<file path="src/rtl/comm_pkg.sv">
// rtl/comm_pkg.sv - shared AXI-Stream width constants and clog2 helper
package comm_pkg;

    localparam int AXIS_DATA_WIDTH = 32;
    localparam int AXIS_LAST_WIDTH = 1;

    function automatic int clog2(input int value);
        int result;
        result = 0;
        for (int i = 0; i < 31; i++) begin
            if ((1 << i) < value) begin
                result = i + 1;
            end
        end
        return result;
    endfunction

endpackage

</file>
<file path="src/rtl/axis_fifo_ram.sv">
// rtl/axis_fifo_ram.sv - FIFO storage array, synchronous write, asynchronous read
module axis_fifo_ram
    import comm_pkg::*;
#(
    parameter int WIDTH = AXIS_DATA_WIDTH + AXIS_LAST_WIDTH,
    parameter int DEPTH = 16
) (
    input  logic                      clk,
    input  logic                      wr_en,
    input  logic [clog2(DEPTH)-1:0]   wr_addr,
    input  logic [WIDTH-1:0]          wr_data,
    input  logic [clog2(DEPTH)-1:0]   rd_addr,
    output logic [WIDTH-1:0]          rd_data
);

    logic [WIDTH-1:0] mem [DEPTH];

    // Contents are deliberately never reset; only the pointers define validity.
    always_ff @(posedge clk) begin
        if (wr_en) begin
            mem[wr_addr] <= wr_data;
        end
    end

    assign rd_data = mem[rd_addr];

endmodule

</file>
<file path="src/rtl/axis_fifo.sv">
// rtl/axis_fifo.sv - AXI-Stream FIFO with word and store-and-forward packet modes
module axis_fifo
    import comm_pkg::*;
#(
    parameter int WIDTH        = AXIS_DATA_WIDTH,
    parameter int DEPTH        = 16,
    parameter int ALMOST_FULL  = 12,
    parameter int ALMOST_EMPTY = 4,
    parameter int PACKET_MODE  = 0
) (
    input  logic                    aclk,
    input  logic                    aresetn,
    input  logic [WIDTH-1:0]        s_axis_tdata,
    input  logic                    s_axis_tlast,
    input  logic                    s_axis_tvalid,
    output logic                    s_axis_tready,
    output logic [WIDTH-1:0]        m_axis_tdata,
    output logic                    m_axis_tlast,
    output logic                    m_axis_tvalid,
    input  logic                    m_axis_tready,
    output logic [clog2(DEPTH):0]   level,
    output logic                    almost_full,
    output logic                    almost_empty
);

    localparam int AW = clog2(DEPTH);
    localparam int PW = AW + 1;
    localparam int EW = WIDTH + AXIS_LAST_WIDTH;
    localparam logic [PW-1:0] AF_TH = PW'(ALMOST_FULL);
    localparam logic [PW-1:0] AE_TH = PW'(ALMOST_EMPTY);
    localparam logic [PW-1:0] ONE   = PW'(1);

    logic [PW-1:0] wr_ptr;
    logic [PW-1:0] rd_ptr;
    logic [PW-1:0] pkt_cnt;
    logic          empty;
    logic          full;
    logic          wr_hs;
    logic          rd_hs;
    logic          wr_last;
    logic          rd_last;
    logic [EW-1:0] rd_entry;

    assign empty = (wr_ptr == rd_ptr);
    assign full  = (wr_ptr[AW-1:0] == rd_ptr[AW-1:0]) && (wr_ptr[AW] != rd_ptr[AW]);

    assign s_axis_tready = !full;
    // Packet mode only exposes data once a complete packet is stored.
    assign m_axis_tvalid = (PACKET_MODE != 0) ? (pkt_cnt != '0) : !empty;

    assign wr_hs   = s_axis_tvalid && !full;
    assign rd_hs   = m_axis_tvalid && m_axis_tready;
    assign wr_last = wr_hs && s_axis_tlast;
    assign rd_last = rd_hs && m_axis_tlast;

    assign level        = wr_ptr - rd_ptr;
    assign almost_full  = (level >= AF_TH);
    assign almost_empty = (level <= AE_TH);

    assign m_axis_tdata = rd_entry[WIDTH-1:0];
    assign m_axis_tlast = rd_entry[WIDTH];

    always_ff @(posedge aclk or negedge aresetn) begin
        if (!aresetn) begin
            wr_ptr  <= '0;
            rd_ptr  <= '0;
            pkt_cnt <= '0;
        end else begin
            if (wr_hs) begin
                wr_ptr <= wr_ptr + ONE;
            end
            if (rd_hs) begin
                rd_ptr <= rd_ptr + ONE;
            end
            case ({wr_last, rd_last})
                2'b10:   pkt_cnt <= pkt_cnt + ONE;
                2'b01:   pkt_cnt <= pkt_cnt - ONE;
                default: pkt_cnt <= pkt_cnt;
            endcase
        end
    end

    axis_fifo_ram #(
        .WIDTH (EW),
        .DEPTH (DEPTH)
    ) u_ram (
        .clk     (aclk),
        .wr_en   (wr_hs),
        .wr_addr (wr_ptr[AW-1:0]),
        .wr_data ({s_axis_tlast, s_axis_tdata}),
        .rd_addr (rd_ptr[AW-1:0]),
        .rd_data (rd_entry)
    );

endmodule

</file>
<file path="config.mk">
export PLATFORM = ihp-sg13g2
export DESIGN_NAME = axis_fifo
export DESIGN_NICKNAME = d
export VERILOG_FILES = /design/src/rtl/comm_pkg.sv /design/src/rtl/axis_fifo_ram.sv /design/src/rtl/axis_fifo.sv
export SDC_FILE = /design/constraint.sdc
export NUM_CORES = 1
export LEC_CHECK = 0
export ABC_AREA = 1
export BUFFER_PORTS_ARGS = -buffer_cell sg13g2_buf_2
export CAP_MARGIN = 40
export CORE_AREA = 17 17 333 336
export CTS_BUF_LIST = sg13g2_buf_4 sg13g2_buf_8 sg13g2_buf_16
export DETAILED_ROUTE_END_ITERATION = 6
export DIE_AREA = 0 0 350 353
export PLACE_DENSITY = 0.68
export RECOVER_POWER = 25
export SETUP_SLACK_MARGIN = 0.05
export SLEW_MARGIN = 25
export SYNTH_ARGS = -nofsm -noshare
export SYNTH_HDL_FRONTEND = slang
export SYNTH_HIERARCHICAL = 1
export SYNTH_SLANG_ARGS = --single-unit
</file>
<file path="constraint.sdc">
create_clock -name aclk -period 4.3 [get_ports aclk]
set_input_delay 0.215 -clock aclk [delete_from_list [all_inputs] [get_ports aclk]]
set_output_delay 0.215 -clock aclk [all_outputs]
set_load 0.02 [all_outputs]
</file>
<file path="ihp-sg13g2_excerpts/config.mk">
# Excerpt of ihp-sg13g2/config.mk
# A value set with ?= is a default, which the design's own settings replace.
export DONT_USE_CELLS += \
sg13g2_lgcp_1 \
sg13g2_sighold \
sg13g2_slgcp_1 \
sg13g2_dfrbp_2
export CORE_MARGIN ?= 17.5
export PLACE_DENSITY ?= 0.65
export MIN_ROUTING_LAYER    ?= Metal2
export MAX_ROUTING_LAYER    ?= Metal5
</file>
<file path="ihp-sg13g2_excerpts/tech.lef">
# Excerpt of ihp-sg13g2/lef/sg13g2_tech.lef
LAYER Metal1
  TYPE ROUTING ;
  DIRECTION HORIZONTAL ;
  PITCH 0.42 ;
  WIDTH 0.16 ;
END Metal1
LAYER Metal2
  TYPE ROUTING ;
  DIRECTION VERTICAL ;
  PITCH 0.48 ;
  WIDTH 0.20 ;
END Metal2
LAYER Metal3
  TYPE ROUTING ;
  DIRECTION HORIZONTAL ;
  PITCH 0.42 ;
  WIDTH 0.20 ;
END Metal3
LAYER Metal4
  TYPE ROUTING ;
  DIRECTION VERTICAL ;
  PITCH 0.48 ;
  WIDTH 0.20 ;
END Metal4
LAYER Metal5
  TYPE ROUTING ;
  DIRECTION HORIZONTAL ;
  PITCH 0.42 ;
  WIDTH 0.20 ;
END Metal5
# Excerpt of ihp-sg13g2/lef/sg13g2_stdcell.lef
SITE CoreSite
  CLASS CORE ;
  SIZE 0.48 BY 3.78 ;
END CoreSite
</file>
<file path="ihp-sg13g2_excerpts/setRC.tcl">
# Excerpt of ihp-sg13g2/setRC.tcl
# Resistance in kohm and capacitance in pF, per um of wire. Final timing uses extracted values instead.
set_layer_rc -layer Metal2 -resistance 2.53519E-03 -capacitance 1.69121E-04
set_layer_rc -layer Metal3 -resistance 1.54329E-03 -capacitance 1.82832E-04
set_layer_rc -layer Metal4 -resistance 6.31424E-04 -capacitance 1.66454E-04
set_layer_rc -layer Metal5 -resistance 6.84051E-04 -capacitance 8.57431E-05
set_wire_rc -signal -resistance 2.07259E-03 -capacitance 1.73072E-04
set_wire_rc -clock -resistance 2.48603E-03 -capacitance 1.44812E-04
</file>
<file path="ihp-sg13g2_excerpts/cells.lib">
/* Parts of the Liberty data used for synthesis and timing (excerpt, values as in the source).
   Cells: for some kinds of gate, the type with the most instances after synthesis (run 1). Some
   cells of the worst setup path after synthesis (run 1) are included. Some of that path's arcs have
   their delay table, in full. Of an arc's conditions, only those that set its delay on the path are
   kept. The other tables are samples, cut to their first index points. Other cells, attributes and
   tables are omitted. */
/* ihp-sg13g2/lib/sg13g2_stdcell_typ_1p20V_25C.lib */
library (sg13g2_stdcell_typ_1p20V_25C) {
  delay_model : table_lookup;
  capacitive_load_unit (1,pf);
  leakage_power_unit : "1pW";
  time_unit : "1ns";
  voltage_unit : "1V";
  input_threshold_pct_fall : 50;
  input_threshold_pct_rise : 50;
  nom_temperature : 25;
  nom_voltage : 1.2;
  output_threshold_pct_fall : 50;
  output_threshold_pct_rise : 50;
  slew_lower_threshold_pct_fall : 20;
  slew_lower_threshold_pct_rise : 20;
  slew_upper_threshold_pct_fall : 80;
  slew_upper_threshold_pct_rise : 80;
  operating_conditions (sg13g2_stdcell_typ_1p20V_25C) {
    process : 1;
    temperature : 25;
    voltage : 1.2;
  }
  lu_table_template (TIMING_DELAY_7x7ds1) {
    variable_1 : input_net_transition;
    variable_2 : total_output_net_capacitance;
  }
  power_lut_template (passive_POWER_7x1ds1) {
    variable_1 : input_transition_time;
  }
  cell (sg13g2_dfrbpq_1) {
    area : 48.9888;
    cell_leakage_power : 510.516;
    pin (Q) {
      direction : "output";
      function : "IQ";
      max_capacitance : 0.3;
    }
    pin (CLK) {
      direction : "input";
      capacitance : 0.00276968;
      internal_power () {
        rise_power (passive_POWER_7x1ds1) {
          index_1 ("0.0186, 0.0966, 0.174");
          values ( \
            "0.0110468, 0.0106605, 0.0106869" \
          );
        }
      }
    }
    pin (D) {
      direction : "input";
      capacitance : 0.00141962;
    }
    pin (RESET_B) {
      direction : "input";
      capacitance : 0.00508666;
    }
    ff (IQ,IQN) {
      clear : "RESET_B'";
      clocked_on : "CLK";
      next_state : "D";
    }
  }
  cell (sg13g2_inv_1) {
    area : 5.4432;
    cell_leakage_power : 63.0032;
    pin (Y) {
      direction : "output";
      function : "!(A)";
      max_capacitance : 0.3;
    }
    pin (A) {
      direction : "input";
      capacitance : 0.00286745;
    }
  }
  cell (sg13g2_nand2_1) {
    area : 7.2576;
    cell_leakage_power : 81.2456;
    pin (Y) {
      direction : "output";
      function : "!(A*B)";
      max_capacitance : 0.3;
    }
    pin (A) {
      direction : "input";
      capacitance : 0.00288593;
    }
    pin (B) {
      direction : "input";
      capacitance : 0.00297812;
    }
  }
  cell (sg13g2_nand2_2) {
    area : 10.8864;
    pin (Y) {
      direction : "output";
      function : "!(A*B)";
      max_capacitance : 0.6;
      timing () {
        related_pin : "A";
        timing_sense : negative_unate;
        timing_type : combinational;
        cell_fall (TIMING_DELAY_7x7ds1) {
          index_1 ("0.0186, 0.0966, 0.174, 0.3294, 0.6408, 1.263, 2.5074");
          index_2 ("0.001, 0.0468, 0.078, 0.1296, 0.216, 0.36, 0.6");
          values ( \
            "0.027759, 0.128487, 0.194985, 0.3049, 0.488909, 0.795165, 1.30555", \
            "0.0486642, 0.169885, 0.237191, 0.347275, 0.531201, 0.837848, 1.34838", \
            "0.0604594, 0.205843, 0.277278, 0.388975, 0.572965, 0.879277, 1.39052", \
            "0.0763355, 0.262417, 0.345925, 0.467489, 0.655471, 0.962134, 1.4726", \
            "0.099341, 0.346731, 0.452737, 0.598365, 0.809961, 1.12933, 1.64114", \
            "0.131764, 0.467953, 0.607116, 0.796369, 1.05556, 1.42464, 1.97195", \
            "0.178595, 0.631576, 0.82412, 1.07624, 1.41814, 1.88283, 2.53313" \
          );
        }
      }
    }
    pin (A) {
      direction : "input";
      capacitance : 0.00559162;
    }
    pin (B) {
      direction : "input";
      capacitance : 0.00571313;
    }
  }
  cell (sg13g2_nor2_1) {
    area : 7.2576;
    cell_leakage_power : 82.9235;
    pin (Y) {
      direction : "output";
      function : "!(A+B)";
      max_capacitance : 0.3;
    }
    pin (A) {
      direction : "input";
      capacitance : 0.00304068;
    }
    pin (B) {
      direction : "input";
      capacitance : 0.00291906;
    }
  }
  cell (sg13g2_o21ai_1) {
    area : 9.072;
    cell_leakage_power : 126.64;
    pin (Y) {
      direction : "output";
      function : "!((A1+A2)*B1)";
      max_capacitance : 0.3;
    }
    pin (A1) {
      direction : "input";
      capacitance : 0.00337155;
    }
    pin (A2) {
      direction : "input";
      capacitance : 0.0033406;
    }
    pin (B1) {
      direction : "input";
      capacitance : 0.00320963;
    }
  }
  cell (sg13g2_xor2_1) {
    area : 14.5152;
    pin (X) {
      direction : "output";
      function : "(A^B)";
      max_capacitance : 0.3;
      timing () {
        related_pin : "A";
        timing_sense : positive_unate;
        timing_type : combinational;
        when : "!B";
        cell_rise (TIMING_DELAY_7x7ds1) {
          index_1 ("0.0186, 0.0966, 0.174, 0.3294, 0.6408, 1.263, 2.5074");
          index_2 ("0.001, 0.0234, 0.039, 0.0648, 0.108, 0.18, 0.3");
          values ( \
            "0.0718354, 0.20564, 0.296091, 0.445045, 0.694123, 1.10901, 1.8009", \
            "0.108702, 0.241829, 0.332504, 0.481608, 0.731002, 1.14627, 1.83807", \
            "0.133612, 0.266107, 0.356604, 0.505868, 0.755481, 1.17018, 1.86198", \
            "0.170334, 0.302101, 0.392365, 0.541445, 0.790967, 1.2063, 1.8977", \
            "0.222817, 0.356297, 0.446345, 0.594935, 0.844276, 1.25952, 1.95092", \
            "0.293503, 0.432867, 0.521934, 0.669898, 0.91868, 1.33356, 2.0253", \
            "0.387629, 0.541088, 0.629822, 0.776436, 1.02483, 1.43892, 2.13028" \
          );
        }
      }
    }
    pin (A) {
      direction : "input";
      capacitance : 0.00574527;
    }
    pin (B) {
      direction : "input";
      capacitance : 0.00513561;
    }
  }
}
</file>
# Use of the excerpt's cells after synthesis (run 1)
[synth_cell_usage]
columns = ["cell", "count", "total_area_um2"]
rows = [
  ["nand2_1", 905, 6568.1],
  ["dfrbpq_1", 538, 26356.0],
  ["o21ai_1", 505, 4581.4],
  ["inv_1", 237, 1290.0],
  ["nor2_1", 111, 805.6],
  ["nand2_2", 17, 185.1],
  ["xor2_1", 7, 101.6],
  ["types not in the excerpt (17)", 939, 9663.5],
  ["total", 3259, 49551.3],
]

# Worst setup path after synthesis (run 1), arc by arc
# No wires, ideal clock.
[synth_launch]
path_type = "register -> register"
launch_clk_at_ns = 0.0000
[synth_path_arcs]
columns = ["cell", "arc", "edge_in_out", "input_transition_ns", "load_pF", "arc_delay_ns"]
rows = [
  ["dfrbpq_1", "CLK -> Q", "rise -> rise", 0.0000, 0.0299, 0.2305],
  ["xor2_1", "A -> X", "rise -> rise", 0.1292, 0.0224, 0.2458],
  ["or2_1", "B -> X", "rise -> rise", 0.2136, 0.0088, 0.1392],
  ["nor2_2", "B -> Y", "rise -> fall", 0.0518, 0.0110, 0.0441],
  ["nand2_2", "A -> Y", "fall -> rise", 0.0328, 0.0374, 0.0799],
  ["nand2_2", "A -> Y", "rise -> fall", 0.0997, 0.0193, 0.0979],
  ["inv_1", "A -> Y", "fall -> rise", 0.0799, 0.0086, 0.0636],
  ["inv_1", "A -> Y", "rise -> fall", 0.0536, 0.0112, 0.0577],
  ["nor3_2", "B -> Y", "fall -> rise", 0.0461, 0.0227, 0.1713],
  ["nand2_2", "A -> Y", "rise -> fall", 0.1786, 0.0136, 0.1012],
  ["buf_8", "A -> X", "fall -> fall", 0.0776, 0.0508, 0.1089],
  ["buf_8", "A -> X", "fall -> fall", 0.0361, 0.0315, 0.0822],
  ["o21ai_1", "A2 -> Y", "fall -> rise", 0.0279, 0.0014, 0.0649],
]
[synth_path_end]
arrival_time_ns = 1.4871
required_time_ns = 4.1717
setup_slack_ns = 2.6846

==> results of run 1 <==
[sequential cells by signal, summed over array words and instances, names as in the netlist]
register and count:
wr_ptr 5, u_ram/mem 528, rd_ptr 5
[metal layers]
layer	GRT usage	vias to the layer above	wire [um]
Metal5	0	-	30
Metal4	0.000134	4	1990
Metal2	0.234	9983	50000
Metal3	0.166	339	42400
Metal1	-	12000	-
[cell type report]
| cell class | instances | area [sq um] |
|---|---|---|
| Clock buffer | 98 | 4450 |
| Fill cell | 5402 | 41000 |
| Inverter | 241 | 1320 |
| Multi-Input combinational cell | 2218 | 18400 |
| Sequential cell | 538 | 26400 |
| Tie cell | 528 | 3830 |
| Timing Repair Buffer | 460 | 3680 |
[layout by cell type, fill, tap and decap left out, types with 3 or more instances in the layout]
cell           netlist  routed
nor2_1             111     114
xor2_1               7       7
dlygate4sd3_1        0      22
nand2_1            905     921
o21ai_1            505     505
buf_16               0      98
buf_2               98      76
inv_2                3       3
nand2b_1           190     190
nand3_1            355     355
inv_1              237     237
tiehi                1     528
xnor2_1             11      11
buf_1               44     362
dfrbpq_1           538     538
a21oi_1            105     105
[synthesized netlist by cell type]
library cell,n,share of area
buf_8,54,0.026
nand3_1,355,0.065
a21oi_1,105,0.019
xnor2_1,11,0.0032
nor3_2,2,0.00066
dfrbpq_1,538,0.53
nand2_1,905,0.13
or2_1,1,0.00018
inv_1,237,0.026
nor2_1,111,0.016
nor2_2,5,0.0011
a21oi_2,1,0.00029
nand2b_1,190,0.035
buf_2,98,0.018
nor2b_1,2,0.00037
inv_2,3,0.00044
xor2_1,7,0.0021
tiehi,1,0.00015
buf_4,65,0.019
nand2_2,17,0.0037
o21ai_1,505,0.092
buf_1,44,0.0064
and3_1,1,0.00026
inv_4,1,0.00022
[stage by stage]
stage | power (mW) | setup slack, ps | instance area (sq um)
2_1_floorplan | 15.0 | 2680 | 53400
3_3_place_gp | 16.5 | 2020 | 53300
3_5_place_dp | 16.6 | 1940 | 53300
4_1_cts | 21.5 | 1560 | 58000
5_1_grt | 22.6 | 1350 | 58000
6_report | 21.4 | 1690 | 58000
[worst paths after layout]
check / from / end
max: rd_ptr[2]$_DFFE_PN0P_ / m_axis_tdata[16]
min: s_axis_tdata[23] / u_ram/mem[13][23]$_DFFE_PP_
max reg2reg: rd_ptr[2]$_DFFE_PN0P_ / u_ram/mem[9][20]$_DFFE_PP_
min reg2reg: u_ram/mem[11][31]$_DFFE_PP_ / u_ram/mem[11][31]$_DFFE_PP_
max in group asynchronous: aresetn / wr_ptr[2]$_DFFE_PN0P_
min in group asynchronous: aresetn / wr_ptr[4]$_DFFE_PN0P_
[timing repair]
action / CTS / global route
gates resized for setup: 0 / 0
setup buffers: 0 / 0
hold endpoints to repair: 20 / 9
hold buffers: 14 / 8
[cell families after synthesis]
family,Yosys count,synth area share
compound gates,611,0.112
xor+xnor,18,0.00527
simple gates,1589,0.255
buf+inv,502,0.0958
flops,538,0.532
other cells,1,0.000146
[worst max-delay path, cell delays in order (launching register included)]
cell and delay, ps:
dfrbpq_1 300, buf_1 240, buf_1 220, buf_1 230, buf_1 230, buf_1 190, buf_1 170, nand2_1 80
nand3_1 50, nand3_1 100, nand3_1 70, nand2_1 70, buf_2 110
[power breakdown]
group | internal, mW | switching [mW]
registers | 9.91 | 0.681
logic | 2.29 | 3.67
clock network | 3.30 | 1.59
==> results.toml, run 1 <==
[clock_network]
clock_path_buffers = 3
h-tree-depth = 4
cts_tree = "done"
root_buffer = "buf_16"
cts_sinks = 538
clkSlewWorstSetupHoldPaths_ps = 20
cts_made_buffers = 85
clock_latency_ps = 350

[final_layout]
fin_util = 0.586
n_antenna_cell = 0
fin_cells = 4083
syn_to_final_growth_pct = 17.0
nets = 4109
drive_gt1_frac = 0.0446

[power]
p_per_area_nw_per_um2 = 370
power.leakage_nw = 2860
peakVddDrop_uv = 9070

[detailed_routing]
vias = 22300
drtAntennaViolNets = 0
drc = 0
wirelength_um = 94400
post_drt_wl_per_cell_um = 23.1
via_per_inst = 5.46
drt_iter0_drc = 1050
drt_pass1_iterations = 5

[timing]
hold_ws_ps = 58.8
fin_tns_setup_ps = 0
hold_violations = 0
fanout_violations = 1
skew_ps = 14.3
setup_violations = 0
worst_pin_slew_ps = 498
slew_violations = 0
period_needed_ps = 2610
rsz0062_at_grt = "false"
fmax_mhz = 383
fin_crit_sh = 0.608
slew_headroom = 0.802

[synthesis]
yosys_warnings = 4
post_synth_num_cell_types = 24
synth_area_sq_um = 49600
ys_ff_latch = 538
syn_inst = 3259
ys_seq_area_frac = 0.532
syn_area_per_cell_sq_um = 15.2

[run_status]
violations = "fanout limit"
run_status = "finished, violations left"

[floorplanning]
io_pins = 79
num_rows = 83
initial_core_util = 0.501
die_y_um = 353
die_w_um = 350
coreArea_sq_um = 98900
n_tap_cell = 0
dieArea_sq_um = 124000

[worst_setup_path]
crit_fanout = 8
required_ps = 4090
arrival_ps = 2400
setup.worst_path.start_class = "register"
reg2reg_slack_ps = 1690
rr_worst_depth = 13
critical_path_class = "register to primary output"
endpoint_kind = "primary output"

[global_route]
grt_antenna_before_repair = 0
grt_pass1_wl_um = 147000
globalRouteTotalUtil = 0.0986
grt_overflow_total = 0
grt_pass1_vias = 22400
grt_max_degree = 17

[placed_design]
gp_congestion = 0.461
detailed_place_hpwl_um = 70500
placed_cells = 3963
port_buffers = 78

[min_path]
hp-class = "input port to register"
holdPathStages = 3

[run]
max_cap_violations = 0
(Power assumes the default switching activity.)
==> run 2: changes to the inputs <==
- ABC_AREA: 1 -> 0
- CORE_AREA: 17 17 333 336 -> 17 17 323 326
- DIE_AREA: 0 0 350 353 -> 0 0 340 343
- PLACE_DENSITY: 0.68 -> 0.69
- clock period: 4.3 -> 2.5 ns (I/O delays scaled with it)
==> results.toml, run 2 <==
[global_route]
grt_overflow_total = 0
grt_max_degree = 17
globalRouteTotalUtil = 0.0933
gr-max-usage-layer = "Metal2"
grt_pass1_vias = 15800
metal4_usage = 0.00128
grt_use_metal3 = 0.151
metal2_usage = 0.229
grt_antenna_before_repair = 0
grt_pass1_wl_um = 125000

[worst_setup_path]
required_ps = 2710
setup.worst_path.start_class = "register"
endpoint_kind = "register"
arrival_ps = 2500
crit_fanout = 8
reg2reg_slack_ps = 210
r2r_end = "u_ram/mem[2][11]$_DFFE_PP_"
critical_path_class = "register to register"
r2r-start = "rd_ptr[0]$_DFFE_PN0P_"
rr_worst_depth = 8

[final_layout]
n_fill_cell = 4456
fin_util = 0.581
fin_area_sq_um = 54300
final_common_cell = "dfrbpq_1"
top_regs = "u_ram/mem: 528 flops, rd_ptr: 5 flops, wr_ptr: 5 flops"
largest_reg_flops = 528
seqCellArea_sq_um = 26400
drive_gt1_frac = 0.119
multi_input_area_sq_um = 16600
final_cell_mix = "538 x dfrbpq_1, 528 x tiehi, 496 x mux2_1"
nets = 2371
syn_to_final_growth_pct = 17.2
largest_register = "u_ram/mem"
n_antenna_cell = 0

[timing]
fanout_violations = 1
rsz0062_at_grt = "false"
worst_pin_slew_ps = 620
fin_ws_ps = 213
slew_headroom = 0.753
period_needed_ps = 2290
hold_ws_ps = 69.7
setup_violations = 0
fmax_mhz = 437
fin_tns_setup_ps = 0
slew_violations = 0
hold_violations = 0
skew_ps = 7.52
fin_crit_sh = 0.915

[floorplanning]
io_pins = 79
coreArea_sq_um = 93500
initial_core_util = 0.496
num_rows = 81
die_w_um = 340
die_y_um = 343
n_tap_cell = 0
dieArea_sq_um = 117000

[clock_network]
clkSlewWorstSetupHoldPaths_ps = 20
cts_setup_buffers = 0
cts_made_buffers = 85
root_buffer = "buf_16"
h-tree-depth = 4
cts_sinks = 538
clock_path_buffers = 3
cts_tree = "done"
clock_latency_ps = 340

[synthesis]
syn_area_per_cell_sq_um = 29.4
ys_ff_latch = 538
ys_seq_area_frac = 0.569
synthTopCellsByArea = "dfrbpq_1 57%, mux2_1 19%, mux4_1 11%"
synthTopCellsByCount = "538 x dfrbpq_1, 496 x mux2_1, 132 x mux4_1"
post_synth_num_cell_types = 36
synth_area_leader_cell = "dfrbpq_1"
synthMostInstantiatedCell = "dfrbpq_1"
syn_inst = 1575
synth_area_sq_um = 46400
yosys_warnings = 4
synth-main-ff-cell = "dfrbpq_1"
synth_top_area_share = 0.569

[placed_design]
port_buffers = 78
dpl_cell_area_sq_um = 49600
dp_slack_ps = 417
detailed_place_hpwl_um = 59700
gp_congestion = 0.467

[detailed_routing]
drt_pass1_iterations = 4
drc = 0
wirelength_um = 82900
dr_wl_metal4_um = 1280
via_per_inst = 6.02
post_drt_wl_per_cell_um = 35.3
wl_metal2_um = 44500
drt_iter0_drc = 476
metal3WireLength_um = 37100
drtAntennaViolNets = 0
vias = 14100

[min_path]
holdCritStartpoint = "s_axis_tlast"
whs_endpoint = "u_ram/mem[7][32]$_DFFE_PP_"
hp-class = "input port to register"
holdPathStages = 2

[power]
peakVddDrop_uv = 5520
power.leakage_nw = 2870
clkPwrFrac = 0.224
seqPwrFrac = 0.502
p_comb_frac = 0.274
p_sw_mw = 8.46
p_int_mw = 29.0
p_per_area_nw_per_um2 = 689
switching_share = 0.226

[run]
max_cap_violations = 0

[run_status]
violations = "fanout limit"
run_status = "finished, violations left"
run 2: how the worst max path moves through the flow:
stage / start / to / slack [ps] / cells past startpoint
floorplan: wr_ptr[0]$_DFFE_PN0P_ / u_ram/mem[2][10]$_DFFE_PP_ / 830 / 10
CTS: rd_ptr[0]$_DFFE_PN0P_ / m_axis_tdata[25] / 60 / 7
global route: rd_ptr[0]$_DFFE_PN0P_ / u_ram/mem[15][6]$_DFFE_PP_ / 40 / 7
detailed placement: rd_ptr[0]$_DFFE_PN0P_ / u_ram/mem[10][19]$_DFFE_PP_ / 420 / 7
global placement: rd_ptr[0]$_DFFE_PN0P_ / m_axis_tdata[10] / 450 / 7
finish: rd_ptr[0]$_DFFE_PN0P_ / u_ram/mem[2][11]$_DFFE_PP_ / 210 / 8
run 2: repair_timing:
action / 4_1_cts / 5_1_grt
resized for setup: 4 / 3
hold buffers: 23 / 2
hold endpoints to repair: 51 / 4
setup endpoints to repair: 5 / 9
run 2: per-stage QoR:
| stage | power (mW) | std cells |
|---|---|---|
| floorplan | 26.7 | 2102 |
| global placement | 28.9 | 2222 |
| detailed placement | 29.2 | 2222 |
| CTS | 37.7 | 2343 |
| global route | 38.9 | 2345 |
| finish | 37.4 | 2345 |
run 2: cell type report:
cell class,instances,share of cell area
Sequential cell,538,0.485
Multi-Input combinational cell,847,0.306
Clock buffer,98,0.0818
Tie cell,528,0.0705
Timing Repair Buffer,331,0.0564
Inverter,3,0.000300
run 2: power by group through the flow:
stage,logic (mW),clock network [mW],registers (mW)
after floorplan,8.40,0,18.3
after global placement,10.2,0,18.8
after detailed placement,10.3,0,18.9
after CTS,10.4,8.43,18.8
after global routing,11.1,8.74,19.1
final,10.3,8.37,18.8
run 2: cell families after synthesis:
logic type / share of synthesized area
flops: 0.569
compound gates: 0.0180
mux: 0.316
buf+inv: 0.0718
simple gates: 0.0189
other cells: 0.000157
xor+xnor: 0.00626
run 2: metal layers:
metal	share of wire	vias to the layer above
Metal1	-	7381
Metal2	0.54	6608
Metal3	0.45	134
Metal4	0.015	0
Metal5	0	-
run 2: worst max-delay path, cell delays in order, from the launching register on:
cell      delay (ps)
dfrbpq_1         290
xor2_1           210
nor4_1           110
a21oi_1          300
nand3b_1         330
nor3_2           130
buf_1            280
buf_2            280
mux2_2           220
==> run 3: changes to the inputs <==
- RECOVER_POWER: 25 -> 100
==> results.toml, run 3 (synthesis results as in run 2) <==
[clock_network]
root_buffer = "buf_16"
cts_sinks = 538
cts_tree = "done"
clkSlewWorstSetupHoldPaths_ps = 20
clock_path_buffers = 3
cts_made_buffers = 85
cts_setup_buffers = 0
h-tree-depth = 4
clock_latency_ps = 330

[placed_design]
detailed_place_hpwl_um = 59700
port_buffers = 78
gp_congestion = 0.467
dp_slack_ps = 417
placed_cells = 2222

[timing]
period_needed_ps = 2300
slew_violations = 0
fmax_mhz = 434
fin_tns_setup_ps = 0
hold_violations = 0
worst_pin_slew_ps = 501
rsz0062_at_grt = "false"
slew_headroom = 0.800
skew_ps = 7.90
fin_ws_ps = 198
fanout_violations = 1
fin_crit_sh = 0.921
setup_violations = 0

[run_status]
violations = "fanout limit"
run_status = "finished, violations left"

[power]
p_comb_frac = 0.271
seqPwrFrac = 0.504
p_sw_mw = 8.44
p_per_area_nw_per_um2 = 688
peakVddDrop_uv = 5730
p_total_mw = 37.3
p_int_mw = 28.8
switching_share = 0.226
clkPwrFrac = 0.224
power.leakage_nw = 2870

[detailed_routing]
post_drt_wl_per_cell_um = 35.3
wirelength_um = 82800
via_per_inst = 6.04
drc = 0
drtAntennaViolNets = 0
vias = 14200
metal3WireLength_um = 37100
drt_iter0_drc = 512
wl_metal2_um = 44200
dr_wl_metal4_um = 1420
highest_layer = "Metal5"
drt_pass1_iterations = 4

[worst_setup_path]
setup.worst_path.start_class = "register"
crit_fanout = 8
required_ps = 2710
arrival_ps = 2510
critical_path_class = "register to register"
path_delay_family = "simple AND/OR/NAND/NOR gates"
worstPathBufferInverterCount = 2
crit_path_top_delay_cell = "nor2_2"
cp_cell_sequence = "xor2_1, nor4_1, a21oi_1, nand3b_1, nor2_2, buf_4, buf_2, mux2_1"
slowest_delay_ps = 330
endpoint_kind = "register"

[final_layout]
n_antenna_cell = 0
seqCellArea_sq_um = 26400
nets = 2371
syn_to_final_growth_pct = 16.8
largest_reg_flops = 528
fin_cells = 2345
final_common_cell = "dfrbpq_1"
n_fill_cell = 4487
top_regs = "u_ram/mem: 528 flops, rd_ptr: 5 flops, wr_ptr: 5 flops"
multi_input_area_sq_um = 16600
largest_register = "u_ram/mem"
final_cell_mix = "538 x dfrbpq_1, 528 x tiehi, 496 x mux2_1"
fin_util = 0.579
drive_gt1_frac = 0.100

[floorplanning]
initial_core_util = 0.496
io_pins = 79
num_rows = 81
n_tap_cell = 0
die_y_um = 343
dieArea_sq_um = 117000
coreArea_sq_um = 93500
die_w_um = 340

[global_route]
globalRouteTotalUtil = 0.0933
grt_antenna_before_repair = 0
grt_pass1_wl_um = 125000
grt_max_degree = 17
grt_overflow_total = 0
grt_pass1_vias = 15800

[run]
max_cap_violations = 0

[min_path]
hp-class = "input port to register"
## run 3: cell count changes in the layout (fill, tap and decap cells not counted)
cell,before,now
buf_8,10,6
buf_2,110,79
buf_4,10,2
buf_1,176,219
## run 3: power by group through the flow
stage	registers [mW]	clock network (mW)	logic (mW)
floorplan	18.3	0	8.40
global placement	18.8	0	10.2
detailed placement	18.9	0	10.3
CTS	18.8	8.43	10.4
global route	19.1	8.74	10.9
finish	18.8	8.36	10.1
## run 3: final cells by class
cell class,instances,share of cell area
clock buffers,98,0.0821
inverters,3,0.000301
multi-input cells,847,0.307
flip-flops and latches,538,0.487
tie cells,528,0.0707
repair buffers,331,0.0533
## run 3: final timing paths
| path | cells after the start | slack, ps | startpoint | end |
|---|---|---|---|---|
| max in group asynchronous | 3 | 1840 | aresetn | wr_ptr[1]$_DFFE_PN0P_ |
| worst max-delay path | 8 | 200 | rd_ptr[0]$_DFFE_PN0P_ | u_ram/mem[9][23]$_DFFE_PP_ |
| worst min register to register | 1 | 310 | rd_ptr[4]$_DFFE_PN0P_ | rd_ptr[4]$_DFFE_PN0P_ |
| worst min-delay path | 2 | 70 | s_axis_tlast | u_ram/mem[7][32]$_DFFE_PP_ |
| min in group asynchronous | 2 | 370 | aresetn | rd_ptr[1]$_DFFE_PN0P_ |
| worst max register to register | 8 | 200 | rd_ptr[0]$_DFFE_PN0P_ | u_ram/mem[9][23]$_DFFE_PP_ |
## run 3: metal layers
layer   up-vias  GRT usage
Metal5        -          0
Metal4        4    0.00128
Metal3      156      0.151
Metal2     6613      0.229
Metal1     7380          -
## run 3: timing repair
action	4_1_cts	5_1_grt
hold buffers	23	2
endpoints found under the hold margin	51	4
resized for setup	4	3
pin swaps	0	0
endpoints found under the setup margin	5	9
## run 3: metrics by stage
stage / instance area [sq um] / hold slack, ps
3_3_place_gp: 49600 / 295
4_1_cts: 54400 / 7.92
2_1_floorplan: 50200 / 222
6_report: 54200 / 70.4
3_5_place_dp: 49600 / 301
5_1_grt: 54200 / 16.0
## run 3: worst register-to-register path, stage delays in order (launching register included)
cell and delay, ps:
dfrbpq_1 290, xor2_1 210, nor4_1 110, a21oi_1 300
nand3b_1 300, nor2_2 330, buf_4 250, buf_2 190
mux2_1 200
